Note: the PDK is modified. The flow below ran on IHP SG13G2 with a modified .lib file, in which the cells' delays, pin capacitances and power were randomly rescaled. The results are therefore not those of the original IHP SG13G2. The other PDK files (.lef, .gds, wire RC) are unchanged.

## config.mk

```make
export PLATFORM = ihp-sg13g2
export DESIGN_NAME = multi_input_comparator_seq
export DESIGN_NICKNAME = d
export VERILOG_FILES = /design/src/rtl/multi_input_comparator_seq.sv
export SDC_FILE = /design/constraint.sdc
export NUM_CORES = 1
export LEC_CHECK = 0
export ABC_AREA = 1
export ABC_CLOCK_PERIOD_IN_PS = 1870
export BUFFER_PORTS_ARGS = -buffer_cell sg13g2_buf_4
export CORE_ASPECT_RATIO = 1.75
export CORE_UTILIZATION = 45
export DETAILED_ROUTE_END_ITERATION = 16
export GPL_TIMING_DRIVEN = 0
export LIB_FILES = /design/modified/sg13g2_stdcell_typ_1p20V_25C.lib
export PLACE_DENSITY = 0.81
export SYNTH_ARGS = -nofsm -noshare
export SYNTH_HDL_FRONTEND = slang
export SYNTH_SLANG_ARGS = --single-unit
```

## constraint.sdc

```tcl
create_clock -name clk -period 1.87 [get_ports clk]
set_clock_uncertainty 0.2 [all_clocks]
set_input_delay 0.374 -clock clk [delete_from_list [all_inputs] [get_ports clk]]
set_output_delay 0.374 -clock clk [all_outputs]
set_load 0.01 [all_outputs]
```

## src/rtl/multi_input_comparator_seq.sv

```systemverilog
`default_nettype none
// ============================================================================
// Module   : multi_input_comparator_seq
// Purpose  : Sequential multi-input comparator. Accepts a stream of up to M
//            unsigned N-bit operands over a valid/ready handshake. It compares
//            each new operand against the running largest one bit per cycle,
//            from MSB to LSB, and stops at the first differing bit. After the
//            last operand it reports the largest value, the arrival index of
//            that value and the operand count.
// Ports    : clk, rst                  - clock, synchronous active-high reset
//            in_valid/in_ready         - operand handshake
//            in_data, in_last          - operand and end-of-set marker
//            out_valid/out_ready       - result handshake (held until taken)
//            out_largest/index/count   - result fields
//            busy                      - high whenever not IDLE
// Revision : 1.0 - initial release
// ============================================================================
module multi_input_comparator_seq #(
    parameter int N     = 8,
    parameter int M     = 8,
    parameter int IDX_W = 3
) (
    input  logic             clk,
    input  logic             rst,
    input  logic             in_valid,
    output logic             in_ready,
    input  logic [N-1:0]     in_data,
    input  logic             in_last,
    output logic             out_valid,
    input  logic             out_ready,
    output logic [N-1:0]     out_largest,
    output logic [IDX_W-1:0] out_index,
    output logic [IDX_W:0]   out_count,
    output logic             busy
);

    localparam int               c_B_W      = (N > 1) ? $clog2(N) : 1;
    localparam logic [c_B_W-1:0] c_TOP_BIT  = c_B_W'(N - 1);
    localparam logic [c_B_W-1:0] c_BIT_ONE  = c_B_W'(1);
    localparam logic [IDX_W:0]   c_LAST_CNT = (IDX_W + 1)'(M - 1);
    localparam logic [IDX_W:0]   c_CNT_ONE  = (IDX_W + 1)'(1);

    typedef enum logic [1:0] {
        ST_IDLE    = 2'd0,
        ST_WAIT    = 2'd1,
        ST_COMPARE = 2'd2,
        ST_DONE    = 2'd3
    } state_t;

    state_t             r_state;
    state_t             w_state_nxt;

    logic [N-1:0]       r_best;
    logic [IDX_W-1:0]   r_best_idx;
    logic [N-1:0]       r_cand;
    logic               r_cand_last;
    logic [IDX_W:0]     r_cnt;
    logic [c_B_W-1:0]   r_bit;

    logic               w_accept;
    logic               w_cand_bit;
    logic               w_best_bit;
    logic               w_cand_wins;
    logic               w_cmp_end;

    assign in_ready    = (r_state == ST_IDLE) || (r_state == ST_WAIT);
    assign out_valid   = (r_state == ST_DONE);
    assign busy        = (r_state != ST_IDLE);
    assign out_largest = r_best;
    assign out_index   = r_best_idx;
    assign out_count   = r_cnt;

    assign w_accept    = in_valid && in_ready;
    assign w_cand_bit  = r_cand[r_bit];
    assign w_best_bit  = r_best[r_bit];
    assign w_cand_wins = w_cand_bit && !w_best_bit;
    // The compare ends at the first differing bit, or after the LSB on a tie.
    assign w_cmp_end   = (r_state == ST_COMPARE) &&
                         ((w_cand_bit != w_best_bit) || (r_bit == '0));

    // ------------------------------------------------------------------------
    // Next-state logic
    // ------------------------------------------------------------------------
    always_comb begin
        w_state_nxt = r_state;
        case (r_state)
            ST_IDLE: begin
                if (w_accept) begin
                    w_state_nxt = (in_last || (M == 1)) ? ST_DONE : ST_WAIT;
                end
            end
            ST_WAIT: begin
                if (w_accept) begin
                    w_state_nxt = ST_COMPARE;
                end
            end
            ST_COMPARE: begin
                if (w_cmp_end) begin
                    w_state_nxt = r_cand_last ? ST_DONE : ST_WAIT;
                end
            end
            ST_DONE: begin
                if (out_ready) begin
                    w_state_nxt = ST_IDLE;
                end
            end
            default: w_state_nxt = ST_IDLE;
        endcase
    end

    // ------------------------------------------------------------------------
    // State register and datapath
    // ------------------------------------------------------------------------
    always_ff @(posedge clk) begin
        if (rst) begin
            r_state     <= ST_IDLE;
            r_best      <= '0;
            r_best_idx  <= '0;
            r_cand      <= '0;
            r_cand_last <= 1'b0;
            r_cnt       <= '0;
            r_bit       <= '0;
        end else begin
            r_state <= w_state_nxt;
            case (r_state)
                ST_IDLE: begin
                    if (w_accept) begin
                        r_best     <= in_data;
                        r_best_idx <= '0;
                        r_cnt      <= c_CNT_ONE;
                    end
                end
                ST_WAIT: begin
                    if (w_accept) begin
                        r_cand      <= in_data;
                        // The M-th operand closes the set even without in_last.
                        r_cand_last <= in_last || (r_cnt == c_LAST_CNT);
                        r_bit       <= c_TOP_BIT;
                    end
                end
                ST_COMPARE: begin
                    if (w_cmp_end) begin
                        // Ties keep the earlier operand, so only a strict win swaps.
                        if (w_cand_wins) begin
                            r_best     <= r_cand;
                            r_best_idx <= r_cnt[IDX_W-1:0];
                        end
                        r_cnt <= r_cnt + c_CNT_ONE;
                    end else begin
                        r_bit <= r_bit - c_BIT_ONE;
                    end
                end
                default: ;
            endcase
        end
    end

endmodule
`default_nettype wire

```

## ihp-sg13g2_excerpts/config.mk

```make
# From ihp-sg13g2/config.mk (excerpt)
# A value set with ?= is a default, which the design's own settings replace.
export DONT_USE_CELLS += \
sg13g2_lgcp_1 \
sg13g2_sighold \
sg13g2_slgcp_1 \
sg13g2_dfrbp_2
export MIN_ROUTING_LAYER    ?= Metal2
export MAX_ROUTING_LAYER    ?= Metal5
```

## ihp-sg13g2_excerpts/tech.lef

```lef
# From ihp-sg13g2/lef/sg13g2_tech.lef (excerpt)
LAYER Metal1
  TYPE ROUTING ;
  DIRECTION HORIZONTAL ;
  PITCH 0.42 ;
  WIDTH 0.16 ;
END Metal1
LAYER Metal2
  TYPE ROUTING ;
  DIRECTION VERTICAL ;
  PITCH 0.48 ;
  WIDTH 0.20 ;
END Metal2
LAYER Metal3
  TYPE ROUTING ;
  DIRECTION HORIZONTAL ;
  PITCH 0.42 ;
  WIDTH 0.20 ;
END Metal3
LAYER Metal4
  TYPE ROUTING ;
  DIRECTION VERTICAL ;
  PITCH 0.48 ;
  WIDTH 0.20 ;
END Metal4
LAYER Metal5
  TYPE ROUTING ;
  DIRECTION HORIZONTAL ;
  PITCH 0.42 ;
  WIDTH 0.20 ;
END Metal5
# From ihp-sg13g2/lef/sg13g2_stdcell.lef (excerpt)
SITE CoreSite
  CLASS CORE ;
  SIZE 0.48 BY 3.78 ;
END CoreSite
```

## ihp-sg13g2_excerpts/setRC.tcl

```tcl
# From ihp-sg13g2/setRC.tcl (excerpt)
# Resistance in kohm and capacitance in pF, per um of wire. Final timing uses extracted values instead.
set_layer_rc -layer Metal2 -resistance 2.53519E-03 -capacitance 1.69121E-04
set_layer_rc -layer Metal3 -resistance 1.54329E-03 -capacitance 1.82832E-04
set_layer_rc -layer Metal4 -resistance 6.31424E-04 -capacitance 1.66454E-04
set_layer_rc -layer Metal5 -resistance 6.84051E-04 -capacitance 8.57431E-05
set_wire_rc -signal -resistance 2.07259E-03 -capacitance 1.73072E-04
set_wire_rc -clock -resistance 2.48603E-03 -capacitance 1.44812E-04
```

## ihp-sg13g2_excerpts/modified/cells.lib

```liberty
/* modified .lib (not the original values) */
/* Excerpt of the modified library that the flow read. It holds, for a selection of cell families,
   the type with the most total area after synthesis of run 1. Some cells of the worst setup path
   after layout of run 1 are included. Delay tables are given for some arcs of that path, cut to the
   rows and columns near its slews and loads. The other tables are samples, cut to their first index
   points. Other cells, attributes and tables are omitted. */
/* /design/modified/sg13g2_stdcell_typ_1p20V_25C.lib (modified) */
library (sg13g2_stdcell_typ_1p20V_25C) {
  delay_model : table_lookup;
  capacitive_load_unit (1,pf);
  leakage_power_unit : "1pW";
  time_unit : "1ns";
  voltage_unit : "1V";
  nom_voltage : 1.2;
  power_lut_template (POWER_7x7ds1) {
    variable_1 : input_transition_time;
    variable_2 : total_output_net_capacitance;
  }
  lu_table_template (TIMING_DELAY_7x7ds1) {
    variable_1 : input_net_transition;
    variable_2 : total_output_net_capacitance;
  }
  power_lut_template (passive_POWER_7x1ds1) {
    variable_1 : input_transition_time;
  }
  cell (sg13g2_a21oi_1) {
    area : 9.072;
    cell_leakage_power : 127.069;
    pin (Y) {
      direction : "output";
      function : "!((A1*A2)+B1)";
      timing () {
        related_pin : "A1";
        timing_sense : negative_unate;
        timing_type : combinational;
        cell_rise (TIMING_DELAY_7x7ds1) {
          index_1 ("0.0186, 0.0966");
          index_2 ("0.001, 0.0234");
          values ( \
            "0.0530085, 0.201934", \
            "0.082092, 0.238613" \
          );
        }
      }
    }
    pin (A1) {
      direction : "input";
      capacitance : 0.00382768;
      rise_capacitance : 0.00379212;
      fall_capacitance : 0.00386324;
    }
    pin (A2) {
      direction : "input";
      capacitance : 0.00387285;
      rise_capacitance : 0.00393169;
      fall_capacitance : 0.00381401;
    }
    pin (B1) {
      direction : "input";
      capacitance : 0.00365543;
      rise_capacitance : 0.00374498;
      fall_capacitance : 0.00356589;
    }
  }
  cell (sg13g2_and3_1) {
    area : 12.7008;
    cell_leakage_power : 139.329;
    pin (X) {
      direction : "output";
      function : "(A*B*C)";
      timing () {
        related_pin : "A";
        timing_sense : positive_unate;
        timing_type : combinational;
        cell_rise (TIMING_DELAY_7x7ds1) {
          index_1 ("0.0186, 0.0966");
          index_2 ("0.001, 0.0234");
          values ( \
            "0.112376, 0.206885", \
            "0.152125, 0.247273" \
          );
        }
      }
    }
    pin (A) {
      direction : "input";
      capacitance : 0.00253572;
      rise_capacitance : 0.0025286;
      fall_capacitance : 0.00254283;
    }
    pin (B) {
      direction : "input";
      capacitance : 0.00251441;
      rise_capacitance : 0.00255653;
      fall_capacitance : 0.00247229;
    }
    pin (C) {
      direction : "input";
      capacitance : 0.00252248;
      rise_capacitance : 0.00257661;
      fall_capacitance : 0.00246835;
    }
  }
  cell (sg13g2_buf_16) {
    area : 45.36;
    pin (X) {
      direction : "output";
      function : "A";
      timing () {
        related_pin : "A";
        timing_sense : positive_unate;
        timing_type : combinational;
        cell_fall (TIMING_DELAY_7x7ds1) {
          index_1 ("0.0186, 0.0966, 0.174");
          index_2 ("0.001, 0.3744");
          values ( \
            "0.0669103, 0.137334", \
            "0.106166, 0.177961", \
            "0.132231, 0.20619" \
          );
        }
      }
    }
    pin (A) {
      direction : "input";
      capacitance : 0.0148334;
      rise_capacitance : 0.0150821;
      fall_capacitance : 0.0145847;
    }
  }
  cell (sg13g2_buf_8) {
    area : 23.5872;
    cell_leakage_power : 1066.74;
    pin (X) {
      direction : "output";
      function : "A";
    }
    pin (A) {
      direction : "input";
      capacitance : 0.00745223;
      rise_capacitance : 0.0075767;
      fall_capacitance : 0.00732777;
    }
  }
  cell (sg13g2_dfrbpq_1) {
    area : 48.9888;
    cell_leakage_power : 714.722;
    pin (Q) {
      direction : "output";
      function : "IQ";
    }
    pin (CLK) {
      direction : "input";
      capacitance : 0.00229883;
      rise_capacitance : 0.00246456;
      fall_capacitance : 0.00210549;
      internal_power () {
        rise_power (passive_POWER_7x1ds1) {
          index_1 ("0.0186, 0.0966, 0.174");
          values ( \
            "0.0058548, 0.00565007, 0.00566406" \
          );
        }
      }
    }
    pin (D) {
      direction : "input";
      capacitance : 0.00117828;
      rise_capacitance : 0.00116991;
      fall_capacitance : 0.00118667;
    }
    pin (RESET_B) {
      direction : "input";
      capacitance : 0.00422193;
      rise_capacitance : 0.00423017;
      fall_capacitance : 0.00421506;
    }
    ff (IQ,IQN) {
      clear : "RESET_B'";
      clocked_on : "CLK";
      next_state : "D";
    }
  }
  cell (sg13g2_dfrbpq_2) {
    area : 50.8032;
    pin (Q) {
      direction : "output";
      function : "IQ";
      timing () {
        related_pin : "CLK";
        timing_sense : non_unate;
        timing_type : rising_edge;
        cell_rise (TIMING_DELAY_7x7ds1) {
          index_1 ("0.0186, 0.0966");
          index_2 ("0.001, 0.0468");
          values ( \
            "0.28304, 0.404324", \
            "0.346497, 0.467767" \
          );
        }
      }
    }
    pin (CLK) {
      direction : "input";
      capacitance : 0.00230662;
      rise_capacitance : 0.00247263;
      fall_capacitance : 0.00211294;
    }
    pin (D) {
      direction : "input";
      capacitance : 0.00118132;
      rise_capacitance : 0.00117306;
      fall_capacitance : 0.00118959;
    }
    pin (RESET_B) {
      direction : "input";
      capacitance : 0.0042585;
      rise_capacitance : 0.0042671;
      fall_capacitance : 0.00425133;
    }
    ff (IQ,IQN) {
      clear : "RESET_B'";
      clocked_on : "CLK";
      next_state : "D";
    }
  }
  cell (sg13g2_inv_1) {
    area : 5.4432;
    cell_leakage_power : 114.666;
    pin (Y) {
      direction : "output";
      function : "!(A)";
    }
    pin (A) {
      direction : "input";
      capacitance : 0.00283878;
      rise_capacitance : 0.00289001;
      fall_capacitance : 0.00278755;
    }
  }
  cell (sg13g2_inv_8) {
    area : 18.144;
    pin (Y) {
      direction : "output";
      function : "!(A)";
      timing () {
        related_pin : "A";
        timing_sense : negative_unate;
        timing_type : combinational;
        cell_fall (TIMING_DELAY_7x7ds1) {
          index_1 ("0.0186, 0.0966");
          index_2 ("0.001, 0.1872");
          values ( \
            "0.0224713, 0.101963", \
            "0.0438296, 0.166219" \
          );
        }
      }
    }
    pin (A) {
      direction : "input";
      capacitance : 0.0222262;
      rise_capacitance : 0.0226236;
      fall_capacitance : 0.0218288;
    }
  }
  cell (sg13g2_nand2_1) {
    area : 7.2576;
    cell_leakage_power : 164.116;
    pin (Y) {
      direction : "output";
      function : "!(A*B)";
      timing () {
        related_pin : "A";
        timing_sense : negative_unate;
        timing_type : combinational;
        cell_rise (TIMING_DELAY_7x7ds1) {
          index_1 ("0.0186, 0.0966");
          index_2 ("0.001, 0.0234");
          values ( \
            "0.0299878, 0.114656", \
            "0.0576914, 0.170957" \
          );
        }
      }
    }
    pin (A) {
      direction : "input";
      capacitance : 0.00279935;
      rise_capacitance : 0.00283981;
      fall_capacitance : 0.00275889;
    }
    pin (B) {
      direction : "input";
      capacitance : 0.00288878;
      rise_capacitance : 0.00300315;
      fall_capacitance : 0.00277439;
    }
  }
  cell (sg13g2_nor2_1) {
    area : 7.2576;
    cell_leakage_power : 79.6066;
    pin (Y) {
      direction : "output";
      function : "!(A+B)";
      timing () {
        related_pin : "A";
        timing_sense : negative_unate;
        timing_type : combinational;
        cell_rise (TIMING_DELAY_7x7ds1) {
          index_1 ("0.0186, 0.0966, 0.174");
          index_2 ("0.001, 0.0234");
          values ( \
            "0.0503375, 0.2075", \
            "0.0787327, 0.244848", \
            "0.0941616, 0.277435" \
          );
        }
      }
      internal_power () {
        related_pin : "B";
        rise_power (POWER_7x7ds1) {
          index_1 ("0.0186, 0.0966, 0.174");
          index_2 ("0.001, 0.0234, 0.039");
          values ( \
            "0.00133116, 0.00158014, 0.00158163", \
            "0.00128145, 0.00142919, 0.00145036", \
            "0.00137328, 0.00141601, 0.00142736" \
          );
        }
      }
    }
    pin (A) {
      direction : "input";
      capacitance : 0.00252376;
      rise_capacitance : 0.00250011;
      fall_capacitance : 0.00254742;
    }
    pin (B) {
      direction : "input";
      capacitance : 0.00242282;
      rise_capacitance : 0.002484;
      fall_capacitance : 0.00236163;
    }
  }
  cell (sg13g2_nor2_2) {
    area : 10.8864;
    pin (Y) {
      direction : "output";
      function : "!(A+B)";
      timing () {
        related_pin : "B";
        timing_sense : negative_unate;
        timing_type : combinational;
        cell_rise (TIMING_DELAY_7x7ds1) {
          index_1 ("0.0186, 0.0966");
          index_2 ("0.001, 0.0234");
          values ( \
            "0.0372731, 0.119181", \
            "0.0619019, 0.15989" \
          );
        }
      }
    }
    pin (A) {
      direction : "input";
      capacitance : 0.00481676;
      rise_capacitance : 0.00477881;
      fall_capacitance : 0.0048547;
    }
    pin (B) {
      direction : "input";
      capacitance : 0.00465159;
      rise_capacitance : 0.00477343;
      fall_capacitance : 0.00452973;
    }
  }
  cell (sg13g2_nor2b_1) {
    area : 9.072;
    pin (Y) {
      direction : "output";
      function : "!(A+!B_N)";
      timing () {
        related_pin : "A";
        timing_sense : negative_unate;
        timing_type : combinational;
        cell_rise (TIMING_DELAY_7x7ds1) {
          index_1 ("0.0186, 0.0966, 0.174");
          index_2 ("0.001, 0.0234, 0.039");
          values ( \
            "0.0423864, 0.201706, 0.309907", \
            "0.0699049, 0.244032, 0.352372", \
            "0.0847396, 0.284162, 0.394211" \
          );
        }
      }
    }
    pin (A) {
      direction : "input";
      capacitance : 0.00242649;
      rise_capacitance : 0.00248783;
      fall_capacitance : 0.00236515;
    }
    pin (B_N) {
      direction : "input";
      capacitance : 0.00188072;
      rise_capacitance : 0.00190579;
      fall_capacitance : 0.00185566;
    }
  }
  cell (sg13g2_o21ai_1) {
    area : 9.072;
    cell_leakage_power : 229.218;
    pin (Y) {
      direction : "output";
      function : "!((A1+A2)*B1)";
      timing () {
        related_pin : "A2";
        timing_sense : negative_unate;
        timing_type : combinational;
        cell_fall (TIMING_DELAY_7x7ds1) {
          index_1 ("0.0186, 0.0966");
          index_2 ("0.001, 0.0234");
          values ( \
            "0.0369631, 0.125653", \
            "0.0588117, 0.158617" \
          );
        }
      }
      internal_power () {
        related_pin : "B1";
        rise_power (POWER_7x7ds1) {
          index_1 ("0.0186, 0.0966");
          index_2 ("0.001, 0.0234");
          values ( \
            "0.00138091, 0.00179967", \
            "0.00125586, 0.00160722" \
          );
        }
      }
    }
    pin (A1) {
      direction : "input";
      capacitance : 0.00428187;
      rise_capacitance : 0.00439951;
      fall_capacitance : 0.00416423;
    }
    pin (A2) {
      direction : "input";
      capacitance : 0.00424256;
      rise_capacitance : 0.00447998;
      fall_capacitance : 0.00400515;
    }
    pin (B1) {
      direction : "input";
      capacitance : 0.00407623;
      rise_capacitance : 0.00419052;
      fall_capacitance : 0.00396194;
    }
  }
  cell (sg13g2_tiehi) {
    area : 7.2576;
    cell_leakage_power : 71.4213;
    pin (L_HI) {
      direction : "output";
      function : "1";
    }
  }
}
```

(results with the modified .lib)
==> Word level (Yosys, flattened, before mapping) <==
Cells that the tools add are included.
{ "totals": {"register_bits": 29, "in_bits": 13} }
{ "op_classes": {"eq_ne": 11, "reduce_logical": 17, "add_sub_neg": 2, "order_cmp": 1, "n_mux": 25} }
{ "op_table": {"columns": ["op", "n"], "rows": [
  ["$mux W8", 3],
  ["$pmux W8 S2", 1],
  ["$mux W3", 5],
  ["$mux W2", 6],
  ["$pmux W3 S2", 2],
  ["$ne A2 B2 Y1 const B", 5],
  ["$mux W4", 2],
  ["$pmux W2 S4", 1],
  ["$pmux W4 S2", 1],
  ["$reduce_and A4 Y1", 2],
  ["$bmux W1 S3", 2],
  ["$reduce_and A3 Y1", 2],
  ["$reduce_bool A2 Y1", 3],
  ["$add A4 B1 Y4 const B", 1],
  ["$eq A2 B2 Y1 const B", 2],
  ["$eq A4 B3 Y1 const B", 1],
  ["$lt A3 B4 Y1 const B", 1],
  ["$logic_and A1 B1 Y1", 3],
  ["$logic_not A3 Y1", 1],
  ["$logic_or A1 B1 Y1", 3],
  ["$sub A3 B1 Y3 const B", 1],
  ["$eq A2 B1 Y1 const B", 1],
  ["$logic_not A2 Y1", 1],
  ["$mux W1", 2],
  ["other kinds (4)", 4]
]} }

==> Logic depth before layout (Yosys ltp) <==
Gate-level depths: netlist of run 1.
{ "depth": {"ltp_word": 7, "mapped_depth": 14, "mapped_depth_nobuf": 12} }

==> Worst setup path after synthesis of run 1 <==
OpenSTA, ideal clock, no wires.
{ "synth_timing": {"path_kind": "reg2reg", "start": "reg r_bit[0]", "end": "reg r_best_idx[2], in the netlist out_index[2]", "stages_incl_launch_ff": 12, "required_time_ps": 1452, "path_slack_ps": 49, "n_path_buf": 1, "arrival_time_ps": 1403, "synth_period_minus_slack_ps": 1821, "path_cell_list": "dfrbpq_1 > inv_2 > nand2_2 > nor3_2 > nor2_2 > nor2b_2 > nand2_1 > nor2b_2 > nor3_2 > buf_8 > nor2_1 > nor3_2"} }
{ "synth_between": {"elab_chain_cells": 7} }
{ "synth_rtl": {"columns": ["item", "line", "rtl"], "rows": [
  ["start, declared", "58", "logic [c_B_W-1:0] r_bit;"],
  ["start signal, assigned", "138", "r_bit <= c_TOP_BIT;"],
  ["start signal, assigned", "150", "r_bit <= r_bit - c_BIT_ONE;"],
  ["$bmux W1 S3 (on tied branches)", "74, 75", null],
  ["$mux W1 (on tied branches)", "74, 75", null],
  ["$ne A1 B1 Y1", "79", "((w_cand_bit != w_best_bit) || (r_bit == '0));"],
  ["$logic_or A1 B1 Y1", "79", null],
  ["$logic_and A1 B1 Y1", "78", "assign w_cmp_end = (r_state == ST_COMPARE) &&"],
  ["$ne A2 B2 Y1 (no line)", null, null],
  ["$reduce_and A4 Y1 (no line) *", null, null],
  ["end signal, assigned", "146", "r_best_idx <= r_cnt[IDX_W-1:0];"],
  ["end, declared", "54", "logic [IDX_W-1:0] r_best_idx;"]
]} }
Every way passes the cells marked *; elsewhere a longest branch is shown, timed or not. The select of a mux whose other input is x is not followed.
A chain may end at the register's enable or synchronous reset.

==> Final worst setup path of run 1 <==
{ "layout_timing": {"start": "reg r_bit[2]", "end": "reg r_best[0], in the netlist out_largest[0]"} }
{ "layout_between": {"elab_chain_cells": 7} }
{ "layout_rtl": {"columns": ["item", "line", "rtl"], "rows": [
  ["$bmux W1 S3 (on tied branches)", "74, 75", null],
  ["$mux W1 (on tied branches)", "74, 75", null],
  ["$ne A1 B1 Y1", "79", null],
  ["$logic_or A1 B1 Y1", "79", null],
  ["$logic_and A1 B1 Y1", "78", null],
  ["$ne A2 B2 Y1 (no line)", null, null],
  ["$reduce_and A4 Y1 (no line) *", null, null],
  ["end signal, assigned", "128", "r_best <= in_data;"],
  ["end signal, assigned", "145", "r_best <= r_cand;"],
  ["end, declared", "53", "logic [N-1:0] r_best;"]
]} }
Marks and branches as above.

==> The excerpt's cells in the synthesized netlist of run 1 <==
{ "synth_cells_by_type": {"columns": ["cell_type", "n", "area_um2"], "rows": [
  ["dfrbpq_1", 29, 1420.7],
  ["nor2_1", 48, 348.4],
  ["o21ai_1", 37, 335.7],
  ["a21oi_1", 15, 136.1],
  ["inv_1", 22, 119.8],
  ["nor2_2", 10, 108.9],
  ["nor2b_1", 10, 90.7],
  ["buf_8", 2, 47.2],
  ["buf_16", 1, 45.4],
  ["nand2_1", 5, 36.3],
  ["inv_8", 1, 18.1],
  ["and3_1", 1, 12.7],
  ["tiehi", 1, 7.3],
  ["other types (14)", 38, 417.3],
  ["all cells", 220, 3144.3]
]} }

==> Slew, load and delay along the final worst setup path of run 1 <==
Extracted parasitics: loads include the wires, and delays are computed at the effective capacitance, not at the whole load.
{ "layout_launch": {"path_kind": "reg2reg", "launch_clock_arrival_ns": 0.2256} }
{ "layout_path_arcs": {"columns": ["cell_type", "arc", "edge_in_out", "wire_delay_in_ns", "in_slew_ns", "output_load_pF", "arc_delay_ns", "out_arrival_ns"], "rows": [
  ["dfrbpq_2", "CLK to Q", "rise to rise", 0.0000, 0.0372, 0.0157, 0.3370, 0.5626],
  ["buf_8", "A to X", "rise to rise", 0.0002, 0.0759, 0.0488, 0.1084, 0.6713],
  ["inv_8", "A to Y", "rise to fall", 0.0010, 0.0406, 0.0231, 0.0393, 0.7116],
  ["buf_16", "A to X", "fall to fall", 0.0004, 0.0258, 0.0522, 0.0801, 0.7920],
  ["nor2_2", "B to Y", "fall to rise", 0.0006, 0.0269, 0.0072, 0.0631, 0.8557],
  ["nor2_2", "A to Y", "rise to fall", 0.0001, 0.0647, 0.0056, 0.0553, 0.9110],
  ["nor2_1", "A to Y", "fall to rise", 0.0001, 0.0361, 0.0057, 0.0904, 1.0015],
  ["o21ai_1", "A2 to Y", "rise to fall", 0.0000, 0.0781, 0.0118, 0.1005, 1.1020],
  ["buf_1", "A to X", "fall to fall", 0.0002, 0.0830, 0.0056, 0.0968, 1.1990],
  ["o21ai_1", "A1 to Y", "fall to rise", 0.0000, 0.0304, 0.0057, 0.0976, 1.2967],
  ["nor2b_2", "A to Y", "rise to fall", 0.0000, 0.0858, 0.0189, 0.0810, 1.3778],
  ["nor3_2", "C to Y", "fall to rise", 0.0002, 0.0581, 0.0221, 0.1860, 1.5640],
  ["buf_8", "A to X", "rise to rise", 0.0002, 0.2198, 0.0256, 0.1473, 1.7114],
  ["buf_16", "A to X", "rise to rise", 0.0002, 0.0371, 0.0541, 0.0796, 1.7913],
  ["o21ai_1", "A2 to Y", "rise to fall", 0.0006, 0.0291, 0.0079, 0.0676, 1.8595],
  ["nor2b_1", "A to Y", "fall to rise", 0.0001, 0.0853, 0.0032, 0.0826, 1.9422]
]} }
{ "layout_path_end": {"arrival_time_ns": 1.9423, "required_time_ns": 1.6812, "path_slack_ns": -0.2611} }

(results with the modified .lib)
==> results of run 1 <==
cell type report:
| type | count | area (um^2) | share of cell area |
|---|---|---|---|
| plain buffers | 9 | 114 | 0.0259 |
| tie cells | 29 | 210 | 0.0476 |
| repair buffers | 59 | 856 | 0.194 |
| inverters | 25 | 156 | 0.0353 |
| clock buffers | 12 | 158 | 0.0357 |
| flip-flops and latches | 29 | 1430 | 0.323 |
| multi-input cells | 155 | 1500 | 0.339 |
registers in the layout, indices dropped and copies added, names as in the netlist:
| register | flops |
|---|---|
| out_count | 4 |
| r_state | 2 |
| out_largest | 8 |
| r_cand_last | 1 |
| r_cand | 8 |
| out_index | 3 |
| r_bit | 3 |
worst max-delay path: cells and delay by family (launching register included):
family,cells,cell delay (ns)
and+or+nand+nor,6,0.56
AOI/OAI and AO/OA,3,0.27
DFF,1,0.34
buffers and inverters,6,0.56
cells by family after synthesis:
logic type	after synthesis
and+or+nand+nor	98
buffers and inverters	35
DFF	29
AOI/OAI and AO/OA	57
other	1
routing by layer:
metal | routed length (um) | track usage
Metal5 | 0 | 0
Metal4 | 313 | 0.00166
Metal3 | 2380 | 0.0909
Metal2 | 3840 | 0.196
path summary, 6_finish.rpt:
check	from	endpoint	depth (start not counted)
hold reg to reg	r_cand[3]	r_cand[3]	2
setup / recovery	r_bit[2]	out_largest[0]	15
setup reg to reg	r_bit[2]	out_largest[0]	15
hold / removal	in_data[7]	r_cand[7]	3
power breakdown:
part	switching [mW]	internal, mW
logic	0.224	0.144
registers	0.0486	0.499
clock network	0.140	0.103
total	0.412	0.747
cells in the final DEF (no fill, tap or decap):
cell type        instances
sg13g2_buf_1            23
sg13g2_inv_4             1
sg13g2_a21o_1            1
sg13g2_nor4_1            3
sg13g2_buf_4            39
sg13g2_nand2_2           2
sg13g2_a21oi_1          13
sg13g2_nor3_2           10
sg13g2_o21ai_1          37
sg13g2_nand2b_1          2
sg13g2_inv_1            22
sg13g2_dfrbpq_1         26
sg13g2_inv_8             1
sg13g2_nor2_1           36
sg13g2_a21oi_2           3
sg13g2_nor2b_1          10
sg13g2_and3_1            1
sg13g2_inv_2             1
sg13g2_tiehi            29
sg13g2_nor2b_2           2
sg13g2_buf_8             6
sg13g2_nand3_1           1
sg13g2_a221oi_1          2
sg13g2_a22oi_1           1
sg13g2_nor3_1            4
sg13g2_nand2_1           5
sg13g2_nor2_2           22
sg13g2_buf_2             8
sg13g2_dfrbpq_2          3
sg13g2_buf_16            4
what timing repair did:
action                                  in CTS  in global routing
gates resized for setup                     32                 18
setup buffers                               11                  6
endpoints found under the setup margin      20                 29
pin swaps                                    7                 10
==> flow_summary_export.csv, run 1 <==
group,metric,value,unit
global_route,grt_max_degree,9,
pwr,power.static_leakage,224,nW
synthesis,yosys_warnings,1,
synthesis,synth_simple_gate_area_share,0.278,
global_route,first_global_vias,1721,
synthesis,yosys-top-cells-area,"sg13g2_dfrbpq_1, sg13g2_nor2_1, sg13g2_o21ai_1, sg13g2_a21oi_1, sg13g2_inv_1",
layout,final_cell_count_no_fill,318,
layout,final_util,0.664,
layout,drive_gt1_frac,0.321,
floorplanning,fp_rows,28,
flow_run,drv_cap,0,
synthesis,synth_xor_xnor_area_share,0,
layout,ant_diodes,0,
critical_path,criticalPathCategory,"flop to flop",
sta,post-route-worst-setup-slack,-0.261,ns
floorplanning,well_tap_count,0,
synthesis,yosysMostFrequentCell,"sg13g2_nor2_1",
global_route,grt_antenna_before_repair,0,
routing,routedWlPerCell,20.5,um
placement,routabilityCongestion,0.490,
synthesis,synth_cell_type_count,27,
floorplanning,initial_core_utilization,0.472,
placement,dp_cells,290,
synthesis,post_synth_inst_count,220,
synthesis,synth_area_leader_cell,"sg13g2_dfrbpq_1",
layout,post-route-cell-area,4420,um^2
routing,drc_errors,0,
clocking,cts_buffers,9,
critical_path,cp.required,1.68,ns
pwr,power_density,262,nW/um^2
pwr,peak_ir_drop_on_the_vdd_network,2.05,mV
critical_path,crit_arrival,1.94,ns
sta,setup_total_negative_slack,-3.72,ns
floorplanning,pin_count,31,
global_route,gr-total-overflow,0,
layout,n_fill_cell,337,
clocking,htree_levels,3,
sta,final_hold_viol_count,0,
critical_path,crit_path_frequent_cell,"sg13g2_o21ai_1",
routing,drt_first_pass_iters,4,
routing,postRouteWirelength,6530,um
global_route,grt_first_pass_wirelength,10600,um
synthesis,ys_top_cells_by_count,"sg13g2_nor2_1, sg13g2_o21ai_1, sg13g2_dfrbpq_1",
floorplanning,floorplan.die.height,146,um
clocking,cts_hold_buf,0,
floorplanning,fp.dieW,98.2,um
sta,final_min_period_over_clock_period,1.14,
placement,place_worst_setup_slack,-0.801,ns
synthesis,muxShareOfSynthArea,0,
sta,setup_viol,20,
floorplanning,area_inside_the_core_boundary,6660,um^2
routing,vias,1706,
critical_path,slowest_stage,"sg13g2_dfrbpq_2",
critical_path,critical_path.startpoint_type,"flop",
critical_path,cp_slowest_stage_delay,0.34,ns
sta,drv_slew,0,
synthesis,combinational_family_with_the_most_area_after_synthesis,"simple AND/OR/NAND/NOR gates",
sta,clock.fmax,469,MHz
clocking,cts.path.max_buffers,2,
clocking,worst_skew_pair.late_latency,0.23,ns
clocking,tritoncts,"built",
sta,finalHoldWorstSlack,0.187,ns
sta,fanout_violations,0,
sta,slew-limit-headroom,0.885,
worst_hold_path,worstHoldPathType,"input port to flop",
routing,initialDrtViolationCount,101,
placement,post-dp-hpwl,4710,um
placement,post_dp_cell_area,3870,um^2
pwr,final_power,1.16,mW
critical_path,worst-path-max-fanout,8,
sta,min_period,2.13,ns
critical_path,crit_path_cell_trace,"buf_8 > inv_8 > buf_16 > nor2_2 > nor2_2 > nor2_1 > o21ai_1 > buf_1 > o21ai_1 > nor2b_2 > nor3_2 > buf_8 > buf_16 > o21ai_1 > nor2b_1",
clocking,tritoncts_num_sinks,29,
layout,fin_nets,330,
layout,area_growth,40.5,%
placement,placement.io_buffers,30,
sta,rsz0062_at_grt,"true",
synthesis,synth_compound_area_frac,0.171,
global_route,grtUsageTotal,0.0693,
critical_path,rrSetupSlack,-0.26,ns
clocking,clock_tree.root_cell,"sg13g2_buf_4",
run_status,failed_checks,"setup timing",
run_status,status,"finished with violations",
clocking,path_clk_slew,0.04,ns
routing,vias_per_cell,5.36,
routing,drtAntennaViolNets,0,
synthesis,ys_seq_area_frac,0.452,
synthesis,mapped_avg_cell_area,14.3,um^2
synthesis,synth.top_cell.area_share,0.452,
synthesis,netlist_area_before_placement,3140,um^2
floorplanning,die_area,14300,um^2
synthesis,synth_top_flop_cell,"sg13g2_dfrbpq_1",
sta,worstMarginPinSlew,0.289,ns
synthesis,ys_ff_latch,29,
critical_path,endpoint_kind,"flop",
Power figures use the tool's default switching activity.
==> run 2: changes to the inputs <==
- CORE_ASPECT_RATIO: 1.75 -> not set
(results with the modified .lib)
==> run 2 against run 1 <==
  * The run still ends with setup timing unresolved
  * Die area fell by 1.6%
  * Global-route usage fell by 0.094 points
  * First-iteration DRC count rose by 4.0%
  * Critical path depth fell by 2
  * Sequential cell count did not move
  * Clock power barely moved
  * Register-to-register slack improved by 0.02 ns
==> flow_summary_export.csv, run 2 (synthesis results as in run 1) <==
group,metric,value,unit
sta,rsz0062_at_grt,"true",
critical_path,cp.buffers_inverters,5,
layout,drive_gt1_frac,0.331,
sta,post-route-worst-setup-slack,-0.242,ns
clocking,cts_buffers,9,
run_status,status,"finished with violations",
sta,clock.fmax,473,MHz
critical_path,cp_endpoint,"out_largest[6]",
sta,min_period,2.11,ns
run_status,failed_checks,"setup timing",
floorplanning,well_tap_count,0,
worst_hold_path,worstHoldPathType,"input port to flop",
clocking,cts_hold_buf,0,
sta,final_min_period_over_clock_period,1.13,
sta,slew-limit-headroom,0.897,
global_route,grt_antenna_before_repair,0,
global_route,first_global_vias,1743,
sta,finalHoldWorstSlack,0.180,ns
floorplanning,initial_core_utilization,0.477,
sta,setup_viol,20,
critical_path,crit_path_frequent_cell,"sg13g2_nor2_2",
clocking,clock_tree.root_cell,"sg13g2_buf_4",
critical_path,criticalPathCategory,"flop to flop",
critical_path,capture_point_of_the_worst_reg_to_reg_path,"out_largest[6]",
pwr,final_power,1.16,mW
clocking,tritoncts,"built",
sta,fanout_violations,0,
critical_path,slowest_stage,"sg13g2_dfrbpq_2",
routing,vias_per_cell,5.34,
clocking,worst_skew_pair.late_latency,0.23,ns
pwr,power_density,260,nW/um^2
floorplanning,fp_rows,21,
layout,final_cell_count_no_fill,317,
floorplanning,area_inside_the_core_boundary,6590,um^2
sta,worstMarginPinSlew,0.259,ns
clocking,htree_levels,3,
routing,routedWlPerCell,20.5,um
layout,post-route-cell-area,4450,um^2
floorplanning,floorplan.die.height,119,um
routing,wirelength_metal2,3540,um
routing,wl_metal3,2720,um
pwr,power.static_leakage,218,nW
global_route,grtUsageTotal,0.0683,
floorplanning,fp.dieW,119,um
clocking,path_clk_slew,0.04,ns
sta,final_hold_viol_count,0,
critical_path,cp.required,1.69,ns
sta,drv_slew,0,
routing,drc_errors,0,
clocking,cts.path.max_buffers,2,
layout,layout_commonest_cell,"sg13g2_buf_4",
placement,dp_cells,290,
worst_hold_path,min-delay-start,"in_data[3]",
global_route,gr-total-overflow,0,
critical_path,worst-path-max-fanout,8,
critical_path,crit-reg2reg-launch,"r_bit[2]",
layout,fin_nets,329,
clocking,tritoncts_num_sinks,29,
placement,post-dp-hpwl,4830,um
layout,regArea,1430,um^2
floorplanning,pin_count,31,
routing,postRouteWirelength,6510,um
critical_path,rrSetupSlack,-0.24,ns
critical_path,setup.worst_path.start,"r_bit[2]",
routing,vias,1693,
critical_path,endpoint_kind,"flop",
critical_path,critical_path.startpoint_type,"flop",
pwr,peak_ir_drop_on_the_vdd_network,1.94,mV
global_route,grt_max_degree,9,
placement,placement.io_buffers,30,
routing,drt_first_pass_iters,4,
layout,area_growth,41.6,%
layout,ant_diodes,0,
placement,post_dp_cell_area,3870,um^2
routing,drtAntennaViolNets,0,
layout,n_fill_cell,337,
critical_path,worst_r2r_path_depth,13,
placement,routabilityCongestion,0.497,
critical_path,path_depth,13,
global_route,grt_first_pass_wirelength,10500,um
layout,layout.cells.most_common_list,"sg13g2_buf_4, sg13g2_o21ai_1, sg13g2_nor2_1, sg13g2_tiehi, sg13g2_dfrbpq_1",
routing,metal4WireLength,252,um
critical_path,crit_arrival,1.93,ns
layout,multiInputGateArea,1510,um^2
critical_path,cp_slowest_stage_delay,0.33,ns
routing,initialDrtViolationCount,105,
sta,setup_total_negative_slack,-3.73,ns
critical_path,critical-path-top-delay-family,"simple AND/OR/NAND/NOR gates",
critical_path,crit_path_cell_trace,"buf_8 > inv_8 > buf_16 > nor2_2 > nor2_2 > nor2_2 > o21ai_1 > a21oi_1 > nor3_2 > buf_8 > buf_16 > o21ai_1 > nor2b_1",
flow_run,drv_cap,0,
floorplanning,die_area,14100,um^2
run 2: cell type report:
type / instances / share of cell area
tie: 29 / 0.0473
multi-input combinational: 155 / 0.338
timing repair buffer: 59 / 0.203
inverter: 25 / 0.0350
sequential: 29 / 0.321
clock buffer: 12 / 0.0355
buffer: 8 / 0.0204
run 2: repair_timing:
item / in CTS / in global routing
setup buffers: 15 / 2
pin swaps: 9 / 5
gates resized for setup: 41 / 14
setup endpoints to repair: 25 / 29
run 2: worst min-delay path by stage:
| stage | slack (ns) | cells after the start | to |
|---|---|---|---|
| finish | 0.18 | 3 | r_cand[3] |
| global placement | 0.27 | 2 | r_cand[7] |
| detailed placement | 0.29 | 2 | r_cand[5] |
| CTS | 0.17 | 3 | r_cand[3] |
| floorplan | 0.25 | 2 | r_cand[2] |
| global route | 0.18 | 3 | r_cand[5] |
run 2: layer usage:
metal   vias to the layer above  part of all wire  GRT usage
Metal1                      911                 -          -
Metal2                      735              0.54      0.179
Metal3                       47              0.42      0.104
Metal4                        0             0.039          0
Metal5                        -                 0          0
run 2: worst register-to-register path, stage by stage, from the launching register on:
cell	delay, ns
sg13g2_dfrbpq_2	0.33
sg13g2_buf_8	0.10
sg13g2_inv_8	0.04
sg13g2_buf_16	0.08
sg13g2_nor2_2	0.03
sg13g2_nor2_2	0.07
sg13g2_nor2_2	0.05
sg13g2_o21ai_1	0.18
sg13g2_a21oi_1	0.21
sg13g2_nor3_2	0.23
sg13g2_buf_8	0.14
sg13g2_buf_16	0.08
sg13g2_o21ai_1	0.07
sg13g2_nor2b_1	0.08
run 2: report_power, final:
| part | switching, mW | internal [mW] |
|---|---|---|
| Sequential | 0.0460 | 0.500 |
| Clock | 0.143 | 0.103 |
| Combinational | 0.223 | 0.145 |
run 2: stage by stage:
stage,worst slack [ns],utilization
floorplan,0.0488,-
global placement,-0.148,0.574
CTS,-0.198,0.663
detailed placement,-0.832,0.587
global route,-0.388,0.675
finish,-0.242,0.675
==> run 3: changes to the inputs <==
- PLACE_DENSITY: 0.81 -> 0.68
(results with the modified .lib)
==> run 3 against run 2 <==
  * The run still ends with setup timing unresolved
  * Non-clock buffer count down 4
  * Global-route usage up 0.066 points
  * Critical path depth up 1
  * Sequential power about the same
  * Cell count down 1.3%
  * Final area down 1.3%
  * Routed wire length about the same
  * Sequential share of layout area up 0.44 points
  * Worst setup slack better by 0.039 ns
  * Worst hold slack better by 0.0032 ns
  * Utilization down 0.91 points
  * Sequential cell count unchanged
  * Largest power group unchanged
  * Highest routed layer unchanged
==> flow_summary_export.csv, run 3 (synthesis results as in run 1) <==
group,metric,value,unit
clocking,cts.path.max_buffers,2,
routing,initialDrtViolationCount,109,
global_route,grt_antenna_before_repair,0,
pwr,net-switching-power,0.409,mW
routing,postRouteWirelength,6510,um
sta,setup_viol,20,
worst_hold_path,worstHoldPathType,"input port to flop",
pwr,power_frac_comb,0.312,
pwr,internal,0.744,mW
floorplanning,floorplan.die.height,119,um
sta,fanout_violations,0,
placement,place_worst_setup_slack,-0.813,ns
critical_path,worst-path-max-fanout,8,
pwr,peak_ir_drop_on_the_vdd_network,2.20,mV
layout,n_fill_cell,348,
clocking,tritoncts,"built",
clocking,worst_skew_pair.late_latency,0.23,ns
layout,drive_gt1_frac,0.316,
clocking,path_clk_slew,0.04,ns
placement,post-dp-hpwl,4710,um
run_status,failed_checks,"setup timing",
critical_path,cp.required,1.71,ns
clocking,cts_buffers,9,
critical_path,endpoint_kind,"flop",
clocking,tritoncts_num_sinks,29,
routing,vias,1668,
placement,placement.io_buffers,30,
floorplanning,area_inside_the_core_boundary,6590,um^2
sta,min_period,2.07,ns
floorplanning,fp.dieW,119,um
pwr,power_density,263,nW/um^2
sta,final_min_period_over_clock_period,1.11,
pwr,seq_power_share,0.475,
floorplanning,die_area,14100,um^2
pwr,final_power,1.15,mW
run_status,status,"finished with violations",
layout,ant_diodes,0,
routing,vias_per_cell,5.33,
floorplanning,fp_rows,21,
floorplanning,initial_core_utilization,0.477,
clocking,cts_hold_buf,0,
sta,rsz0062_at_grt,"true",
sta,finalHoldWorstSlack,0.183,ns
routing,drc_errors,0,
critical_path,critical_path.startpoint_type,"flop",
floorplanning,well_tap_count,0,
global_route,grt_max_degree,9,
pwr,power.clock.fraction,0.214,
layout,post-route-cell-area,4390,um^2
pwr,switching_share,0.355,
sta,post-route-worst-setup-slack,-0.203,ns
layout,area_growth,39.7,%
global_route,grt_first_pass_wirelength,10600,um
clocking,clock_tree.root_cell,"sg13g2_buf_4",
routing,routedWlPerCell,20.8,um
routing,drtAntennaViolNets,0,
pwr,power.static_leakage,218,nW
global_route,gr-total-overflow,0,
global_route,first_global_vias,1738,
critical_path,criticalPathCategory,"flop to flop",
flow_run,drv_cap,0,
placement,routabilityCongestion,0.480,
layout,fin_nets,325,
critical_path,crit_arrival,1.91,ns
sta,final_hold_viol_count,0,
floorplanning,pin_count,31,
global_route,grtUsageTotal,0.0690,
sta,slew-limit-headroom,0.891,
routing,drt_first_pass_iters,4,
sta,drv_slew,0,
placement,post_dp_cell_area,3870,um^2
sta,worstMarginPinSlew,0.273,ns
layout,layout.cells.most_common_list,"sg13g2_nor2_1, sg13g2_buf_4, sg13g2_o21ai_1, sg13g2_tiehi, sg13g2_dfrbpq_1",
clocking,htree_levels,3,
sta,clock.fmax,482,MHz
[run 3: cell types whose count changed in the layout (fill, tap and decap cells not counted), sizes merged]
cell  change
buf       -4
[run 3: power groups by stage]
stage,logic [mW],clock network [mW],registers (mW)
2_1_floorplan,0.184,0,0.548
6_report,0.360,0.246,0.547
4_1_cts,0.349,0.257,0.546
5_1_grt,0.403,0.288,0.556
3_5_place_dp,0.298,0,0.550
3_3_place_gp,0.286,0,0.549
[run 3: worst max-delay path, cell delays in order, from the launching register on]
cell             delay, ns
sg13g2_dfrbpq_2       0.34
sg13g2_buf_16         0.10
sg13g2_inv_8          0.04
sg13g2_buf_16         0.08
sg13g2_nor2_2         0.03
sg13g2_nor2_2         0.07
sg13g2_nor2_2         0.05
sg13g2_o21ai_1        0.17
sg13g2_nand2_1        0.11
sg13g2_nor2b_2        0.14
sg13g2_nor3_2         0.16
sg13g2_buf_8          0.14
sg13g2_buf_16         0.08
sg13g2_o21ai_1        0.06
sg13g2_nor2b_2        0.12
[run 3: path summary, 6_finish.rpt]
check | endpoint | slack (ns) | depth (start not counted) | startpoint
min reg2reg | r_cand[3] | 0.31 | 2 | r_cand[3]
min | r_cand[7] | 0.18 | 3 | in_data[7]
max reg2reg | out_largest[0] | -0.20 | 14 | r_bit[2]
max | out_largest[0] | -0.20 | 14 | r_bit[2]
[run 3: metrics by stage]
stage / util / setup TNS (ns) / cells
after CTS: 0.658 / -2.57 / 312
after detailed placement: 0.587 / -13.81 / 290
after global placement: 0.574 / -2.27 / 278
after floorplan: - / 0 / 248
final: 0.666 / -2.67 / 313
after global routing: 0.666 / -5.34 / 313
[run 3: area by class of cell]
| type | count | area [um^2] | share of cell area |
|---|---|---|---|
| Tie cell | 29 | 210 | 0.0479 |
| Multi-Input combinational cell | 155 | 1490 | 0.339 |
| Clock buffer | 12 | 158 | 0.0359 |
| Inverter | 25 | 156 | 0.0355 |
| Timing Repair Buffer | 54 | 838 | 0.191 |
| Sequential cell | 29 | 1430 | 0.325 |
| Buffer | 9 | 114 | 0.0260 |
[run 3: repair_timing]
action | 4_1_cts | 5_1_grt
cloned | 0 | 0
pin swaps | 11 | 2
resized for setup | 37 | 12
setup buffers | 11 | 1
setup endpoints to repair | 28 | 29
[run 3: metal layers]
metal,up-vias,wire [um],global-route usage
Metal1,894,-,-
Metal4,0,183,0
Metal2,736,3410,0.174
Metal3,38,2910,0.109
Metal5,-,0,0
